--- config.mk ---
export PLATFORM = asap7
export DESIGN_NAME = viterbi_out_deser
export DESIGN_NICKNAME = d
export VERILOG_FILES = /design/src/rtl/viterbi_out_deser.sv
export SDC_FILE = /design/constraint.sdc
export NUM_CORES = 1
export LEC_CHECK = 0
export BUFFER_PORTS_ARGS = -buffer_cell BUFx2_ASAP7_75t_R
export CAP_MARGIN = 20
export CORE_ASPECT_RATIO = 0.6
export CORE_MARGIN = 1
export CORE_UTILIZATION = 63
export CORNER = TC
export CTS_BUF_LIST = BUFx8_ASAP7_75t_R
export CTS_CLUSTER_DIAMETER = 8
export DETAILED_ROUTE_END_ITERATION = 7
export GPL_TIMING_DRIVEN = 0
export PLACE_DENSITY = 0.88
export SLEW_MARGIN = 25
export SYNTH_ARGS = -nofsm -noshare
export SYNTH_HDL_FRONTEND = slang
export SYNTH_SLANG_ARGS = --single-unit
--- constraint.sdc ---
# times in ps, capacitances in fF
create_clock -name clk -period 325 [get_ports clk]
set_input_delay 65 -clock clk [delete_from_list [all_inputs] [get_ports clk]]
set_output_delay 65 -clock clk [all_outputs]
set_load 2 [all_outputs]
--- src/rtl/viterbi_out_deser.sv ---
// Purpose : packs the decoded serial bit stream into WORD_W-bit words and queues them in a small FWFT FIFO
// Latency : the last bit of a word accepted on edge N reaches data_o/valid_o after edge N if the FIFO was empty
// Backpr. : input is never stalled; a word completed while the FIFO is full and not popping is dropped (sticky overflow_o)
// Build option: define VITERBI_DESER_MSB_FIRST_EN to fill each word from bit WORD_W-1 downward (default LSB-first).
module viterbi_out_deser #(
  parameter int WORD_W     = 8,
  parameter int FIFO_DEPTH = 4
) (
  input  logic                          clk,
  input  logic                          rst_n,
  input  logic                          valid_serial_i,
  input  logic                          data_serial_i,
  input  logic                          flush_i,
  output logic [WORD_W-1:0]             data_o,
  output logic                          valid_o,
  input  logic                          ready_i,
  output logic [$clog2(FIFO_DEPTH):0]   fifo_level_o,
  output logic                          overflow_o
);

  localparam int CW = $clog2(WORD_W);
  localparam int PW = $clog2(FIFO_DEPTH);
  localparam int LW = PW + 1;

  // assembly state
  logic [CW-1:0]     cnt;
  logic [CW-1:0]     cnt_nxt;
  logic [CW-1:0]     bit_idx;
  logic [WORD_W-1:0] asm_q;
  logic [WORD_W-1:0] asm_bit;
  logic              word_done;
  logic              flush_push;
  logic              push;
  logic [WORD_W-1:0] push_word;

  // FIFO state
  logic [WORD_W-1:0] mem [FIFO_DEPTH];
  logic [PW-1:0]     wr_ptr;
  logic [PW-1:0]     rd_ptr;
  logic [PW-1:0]     rd_ptr_nxt;
  logic [LW-1:0]     level_after_pop;
  logic [LW-1:0]     level_nxt;
  logic [WORD_W-1:0] data_nxt;
  logic              pop;
  logic              push_ok;
  logic              drop;

  // Insert this cycle's bit and decide whether a word (full or flushed partial) leaves the assembler.
  always_comb begin
`ifdef VITERBI_DESER_MSB_FIRST_EN
    bit_idx = CW'(WORD_W - 1) - cnt;
`else
    bit_idx = cnt;
`endif
    asm_bit = asm_q;
    if (valid_serial_i) begin
      asm_bit[bit_idx] = data_serial_i;
    end
    word_done  = valid_serial_i && (cnt == CW'(WORD_W - 1));
    // A flush only emits when at least one bit is pending after this cycle's bit, and never
    // on the edge a word completes (that word already carries the bits).
    flush_push = flush_i && !word_done && (valid_serial_i || (cnt != '0));
    push       = word_done || flush_push;
    // Unfilled positions are zero because asm_q is cleared after every push.
    push_word  = asm_bit;
    if (push) begin
      cnt_nxt = '0;
    end else if (valid_serial_i) begin
      cnt_nxt = cnt + CW'(1);
    end else begin
      cnt_nxt = cnt;
    end
  end

  // Bit counter and assembly register; cleared on every push so the next word starts empty.
  always_ff @(posedge clk) begin
    if (!rst_n) begin
      cnt   <= '0;
      asm_q <= '0;
    end else begin
      cnt   <= cnt_nxt;
      asm_q <= push ? '0 : asm_bit;
    end
  end

  // FIFO next-state: pop/push arbitration, exact level, and the next head word for data_o.
  always_comb begin
    pop             = valid_o && ready_i;
    // A full FIFO still accepts a word when the head leaves on the same edge.
    push_ok         = push && ((fifo_level_o != LW'(FIFO_DEPTH)) || pop);
    drop            = push && !push_ok;
    rd_ptr_nxt      = rd_ptr + PW'(pop);
    level_after_pop = fifo_level_o - LW'(pop);
    level_nxt       = level_after_pop + LW'(push_ok);
    // data_o holds when the FIFO goes empty; the incoming word bypasses to data_o when it
    // becomes the head, otherwise the surviving entry at the new read pointer is shown.
    data_nxt        = data_o;
    if (level_after_pop != '0) begin
      data_nxt = mem[rd_ptr_nxt];
    end else if (push_ok) begin
      data_nxt = push_word;
    end
  end

  // Storage array write; contents need no reset since the pointers define validity.
  always_ff @(posedge clk) begin
    if (rst_n && push_ok) begin
      mem[wr_ptr] <= push_word;
    end
  end

  // Pointers, level, registered outputs and the sticky overflow flag.
  always_ff @(posedge clk) begin
    if (!rst_n) begin
      wr_ptr       <= '0;
      rd_ptr       <= '0;
      fifo_level_o <= '0;
      valid_o      <= 1'b0;
      data_o       <= '0;
      overflow_o   <= 1'b0;
    end else begin
      wr_ptr       <= wr_ptr + PW'(push_ok);
      rd_ptr       <= rd_ptr_nxt;
      fifo_level_o <= level_nxt;
      valid_o      <= (level_nxt != '0);
      data_o       <= data_nxt;
      overflow_o   <= overflow_o | drop;
    end
  end

endmodule

==> results of run 1 <==
==> sequential cells by signal, summed over array words and instances (netlist names) <==
name          count
asm_q             8
bit_idx           3
data_o            8
fifo_level_o      3
mem              32
overflow_o        1
rd_ptr            2
valid_o           1
wr_ptr            2
==> metal layers <==
layer / vias to the layer above / track usage / part of all wire
M1: 1364 / - / -
M2: 1858 / 0.278 / 0.38
M3: 331 / 0.184 / 0.42
M4: 22 / 0.0551 / 0.18
M5: 0 / 0.0313 / 0.020
M6: 0 / 0 / 0
M7: - / 0 / 0
==> cell usage after synthesis, drive strengths merged, types with 2 or more instances <==
| master | number |
|---|---|
| AND2 | 7 |
| AND3 | 19 |
| AND4 | 22 |
| AND5 | 2 |
| AO21 | 8 |
| AO221 | 12 |
| AOI21 | 2 |
| AOI211 | 3 |
| BUF | 25 |
| DFFHQN | 60 |
| INV | 45 |
| NAND2 | 48 |
| NOR2 | 3 |
| OA21 | 48 |
| OA211 | 4 |
| OA31 | 2 |
| OAI21 | 6 |
| OR2 | 5 |
| OR3 | 8 |
| OR4 | 21 |
| OR5 | 13 |
| XNOR2 | 2 |
==> power groups by stage <==
| stage | Sequential [mW] | Combinational (mW) | Clock (mW) |
|---|---|---|---|
| detailed placement | 0.394 | 0.341 | 0 |
| CTS | 0.388 | 0.342 | 0.206 |
| global placement | 0.392 | 0.336 | 0 |
| global route | 0.391 | 0.358 | 0.213 |
| floorplan | 0.386 | 0.288 | 0 |
| finish | 0.388 | 0.345 | 0.205 |
==> through the flow <==
| stage | instance area (um2) | utilization | worst slack (ps) | total power [mW] | hold WS (ps) |
|---|---|---|---|---|---|
| after floorplan | 46.3 | - | 43.4 | 0.674 | 63.0 |
| after global placement | 48.9 | 0.685 | 17.7 | 0.728 | 64.2 |
| after detailed placement | 48.9 | 0.685 | 17.5 | 0.734 | 64.6 |
| after CTS | 51.1 | 0.716 | 20.3 | 0.936 | 55.5 |
| after global routing | 51.1 | 0.716 | 8.26 | 0.962 | 58.1 |
| final | 51.1 | 0.716 | 14.0 | 0.938 | 57.0 |
==> area by class of cell <==
class                   count  area (um2)
plain buffers              25        2.29
clock buffers              12        2.10
multi-input cells         237        24.5
fillers                   360        20.3
inverters                  45        2.03
flip-flops and latches     60        17.5
well taps                  48        1.40
clock inverters             2       0.117
repair buffers             16        1.17
==> logic make-up after synthesis <==
group	share of synthesized area
flip-flops	0.378
XOR/XNOR	0.00693
AND/OR/NAND/NOR	0.309
AO/OA/AOI/OAI	0.213
buffers and inverters	0.0932
==> tightest hold or removal path, stage by stage <==
cell and delay [ps]:
BUFx2 17, INVx1 23, AOI211x1 15
==> worst paths after layout <==
check	end	cells after the start	from	slack (ps)
max reg2reg	mem[1][6]	7	valid_o	14
min	bit_idx[2]	3	rst_n	57
min reg2reg	mem[3][7]	2	mem[3][7]	65
max	mem[1][6]	7	valid_o	14
==> impl_metrics.csv, run 1 <==
group,metric,value,unit
outcome,status,"finished clean",
critical_path,crit_fanout,10,
cells_and_area,syn2layout_area_growth,10.3,%
floorplan,die_area,113,um2
synth,synth-main-ff-cell,"DFFHQNx1",
synth,ys_warn_count,1,
timing,tns,0,ps
synth,avgSynthCellArea,0.126,um2
power_and_ir_drop,p_int,0.645,mW
timing,fin_crit,311,ps
global_routing,overflow,0,
detailed_routing,ant_nets,0,
floorplan,num_rows,24,
placed_design,hpwlAfterDp,711,um
timing,finalMaxSlewViolations,0,
synth,synth_top_area_frac,0.378,
floorplan,initial_utilization,0.649,
timing,fmax,3220,MHz
timing,tightest_slew,75.2,ps
run,cap_violations,0,
global_routing,grt_pass1_vias,3112,
critical_path,cp_num_buf_inv,3,
power_and_ir_drop,vdd_drop_max,8.53,mV
cells_and_area,nets,400,
power_and_ir_drop,seqPwrFrac,0.414,
clocking,cts_setup_buffers,0,
power_and_ir_drop,netSwitchingPower,0.293,mW
clocking,path_clk_slew,14,ps
placed_design,dpl.cell_count,431,
critical_path,cp.required,365,ps
worst_hold_path,min_path_type,"in2reg",
synth,synthesis.area,46.3,um2
detailed_routing,drt-m2-wl,374,um
detailed_routing,drt_drc_violations_left,0,
synth,syn_nets,373,
critical_path,critical_path.cell_chain,"INVx3 > AOI211x1 > OR5x1 > BUFx6f > BUFx6f > NAND2x1 > OA21x2",
cells_and_area,fin_cells,445,
timing,setup_viol,0,
synth,synth.yosys.seq_area_share,0.378,
synth,synth_cells,367,
global_routing,grt.total_usage,0.111,
synth,yosysTopAreaCell,"DFFHQNx1",
floorplan,core,71.4,um2
detailed_routing,wire_per_inst,2.23,um
synth,ys_top_cells_by_area,"DFFHQNx1 38%, OA21x2 11%, NAND2x1 9.1%",
floorplan,ios,19,
cells_and_area,drive_gt1_frac,0.322,
detailed_routing,viasPerCell,8.03,
power_and_ir_drop,power_frac_clock,0.219,
timing,rsz0062_at_grt,"no",
critical_path,worstSetupEndpointType,"register",
global_routing,grt_max_degree,11,
clocking,cts.htree.levels,3,
cells_and_area,final_cell_mix,"60 x DFFHQNx1, 48 x NAND2x1, 48 x OA21x2",
power_and_ir_drop,power_frac_comb,0.368,
critical_path,cpLargestDelayFamily,"buffers and inverters",
clocking,cts_buffers,9,
placed_design,port_buffers,16,
clocking,cts_tree,"built",
timing,finalClockSkew,2.66,ps
detailed_routing,totalWireLength,992,um
clocking,ctsHoldBuffers,0,
floorplan,die_y,8.64,um
critical_path,max_stage_delay,77,ps
floorplan,die_w,13.1,um
detailed_routing,drt_pass1_iterations,4,
critical_path,critPathLaunchType,"register",
detailed_routing,m4_length,178,um
critical_path,crit_slowest_cell,"DFFHQNx1",
synth,synthDistinctLibCells,29,
cells_and_area,antenna_cells,0,
detailed_routing,drt_iter0_drc,69,
clocking,clk_path_buf_depth,2,
cells_and_area,final_common_cell,"DFFHQNx1",
clocking,cts_resized,0,
critical_path,path_common_cell,"BUFx6f",
power_and_ir_drop,powerDensity,18400,nW/um2
power_and_ir_drop,switching_share,0.312,
detailed_routing,dr_wl_m3,418,um
global_routing,grt_pass1_wl,1530,um
critical_path,critPathKind,"reg2reg",
detailed_routing,vias,3575,
timing,relSlewSlack,0.765,
synth,synth-seq-cells,60,
power_and_ir_drop,p_leak,45.4,nW
timing,finalCritPeriodShare,0.957,
clocking,cts.sinks,60,
clocking,ctsRootBufferMaster,"BUFx8",
clocking,clock_latency,53,ps
synth,ys_async_sr_fraction,0,
critical_path,arrival,351,ps
placed_design,place_congestion,0.586,
timing,hold_violations,0,
No activity file was read; power rests on OpenSTA's default activity.
==> run 2, diff against run 1 <==
Settings changed: CORE_UTILIZATION 63 to 30, PLACE_DENSITY 0.88 to 0.51.
==> impl_metrics.csv, run 2 (same netlist as run 1, synthesis figures left out) <==
group,metric,value,unit
outcome,status,"finished clean",
timing,fmax,3230,MHz
timing,setup_viol,0,
global_routing,grt_pass1_vias,3014,
power_and_ir_drop,p_int,0.645,mW
floorplan,initial_utilization,0.307,
cells_and_area,antenna_cells,0,
timing,finalMaxSlewViolations,0,
clocking,ctsRootBufferMaster,"BUFx8",
global_routing,grt.total_usage,0.0642,
global_routing,grt_pass1_wl,1660,um
cells_and_area,largest_reg_flops,32,
cells_and_area,final_common_cell,"DFFHQNx1",
floorplan,die_y,11.6,um
cells_and_area,syn2layout_area_growth,11.7,%
critical_path,worstSetupEndpointType,"register",
critical_path,arrival,350,ps
power_and_ir_drop,switching_share,0.312,
detailed_routing,ant_nets,0,
clocking,clk_path_buf_depth,2,
worst_hold_path,hold_start,"rst_n",
placed_design,hpwlAfterDp,807,um
critical_path,critPathKind,"reg2reg",
placed_design,dpl.cell_count,453,
cells_and_area,drive_gt1_frac,0.325,
floorplan,num_rows,35,
clocking,cts_buffers,9,
placed_design,place_congestion,0.570,
detailed_routing,viasPerCell,7.61,
power_and_ir_drop,power_frac_clock,0.218,
clocking,cts.sinks,60,
clocking,cts_tree,"built",
detailed_routing,wire_per_inst,2.36,um
global_routing,grt_max_degree,11,
clocking,ctsHoldBuffers,0,
floorplan,ios,19,
clocking,clock_latency,53,ps
clocking,cts_resized,0,
placed_design,port_buffers,16,
power_and_ir_drop,p_leak,45.5,nW
global_routing,overflow,0,
power_and_ir_drop,netSwitchingPower,0.293,mW
timing,fin_crit,309,ps
cells_and_area,largest-register,"mem",
timing,finalClockSkew,3.45,ps
timing,tns,0,ps
floorplan,core,151,um2
clocking,cts.htree.levels,3,
floorplan,die_w,18.0,um
critical_path,r2r-start,"valid_o",
timing,finalCritPeriodShare,0.952,
cells_and_area,final_cell_mix,"59 x DFFHQNx1, 48 x NAND2x1, 48 x OA21x2",
detailed_routing,drt_pass1_iterations,4,
cells_and_area,nets,400,
power_and_ir_drop,power_frac_comb,0.371,
clocking,cts_setup_buffers,0,
detailed_routing,vias,3553,
power_and_ir_drop,powerDensity,18100,nW/um2
critical_path,crit_fanout,10,
timing,relSlewSlack,0.746,
detailed_routing,drt_drc_violations_left,0,
critical_path,crit_start,"valid_o",
cells_and_area,fin_cells,467,
worst_hold_path,min_path_type,"in2reg",
detailed_routing,drt_iter0_drc,118,
power_and_ir_drop,seqPwrFrac,0.412,
timing,tightest_slew,81.4,ps
timing,hold_violations,0,
critical_path,cp.required,366,ps
floorplan,die_area,210,um2
cells_and_area,reg_top3,"mem: 32 flops, asm_q: 8 flops, data_o: 8 flops",
power_and_ir_drop,vdd_drop_max,5.81,mV
critical_path,critPathLaunchType,"register",
timing,rsz0062_at_grt,"no",
detailed_routing,totalWireLength,1100,um
run,cap_violations,0,
clocking,path_clk_slew,14,ps
run 2: final cells by class:
| type | instances | area (um2) |
|---|---|---|
| plain buffers | 25 | 2.29 |
| fillers | 733 | 99.3 |
| clock buffers | 12 | 2.10 |
| repair buffers | 16 | 1.17 |
| flip-flops and latches | 60 | 17.5 |
| well taps | 70 | 2.04 |
| inverters | 45 | 2.03 |
| multi-input cells | 237 | 24.5 |
| clock inverters | 2 | 0.117 |
run 2: per-layer routing:
layer  share of wire  wire length (um)  GRT usage  up-vias
M7                 0                 0          0        -
M6                 0                 0          0        0
M5             0.013                14     0.0120        0
M4             0.071                78     0.0220       22
M3              0.38               417     0.0951      196
M2              0.54               589      0.188     1971
M1                 -                 -          -     1364
run 2: power groups by stage:
stage / clock network [mW] / logic, mW / registers (mW)
floorplan: 0 / 0.288 / 0.386
global route: 0.216 / 0.364 / 0.390
finish: 0.204 / 0.348 / 0.386
global placement: 0 / 0.345 / 0.393
detailed placement: 0 / 0.345 / 0.392
CTS: 0.208 / 0.347 / 0.386
run 2: worst paths after layout:
kind / endpoint / slack (ps) / cells past startpoint
max reg2reg: mem[3][2] / 16 / 7
min: bit_idx[2] / 62 / 3
min reg2reg: mem[3][7] / 65 / 2
max: mem[3][2] / 16 / 7
run 2: through the flow:
step	power, mW	hold slack, ps	area [um2]	worst slack [ps]	util
after floorplan	0.674	63.0	46.3	43.4	-
after global placement	0.738	64.6	49.5	9.73	0.328
after detailed placement	0.738	64.9	49.5	11.7	0.328
after CTS	0.941	60.3	51.7	10.7	0.342
after global routing	0.970	64.4	51.7	4.14	0.343
final	0.938	61.5	51.7	15.7	0.343
run 2: worst max-delay path, cell delays in order, from the launching register on:
cell,delay [ps]
DFFHQNx2,77
INVx3,26
AOI211x1,43
OR4x1,47
BUFx3,28
BUFx3,33
NAND2x1,14
OA21x2,23
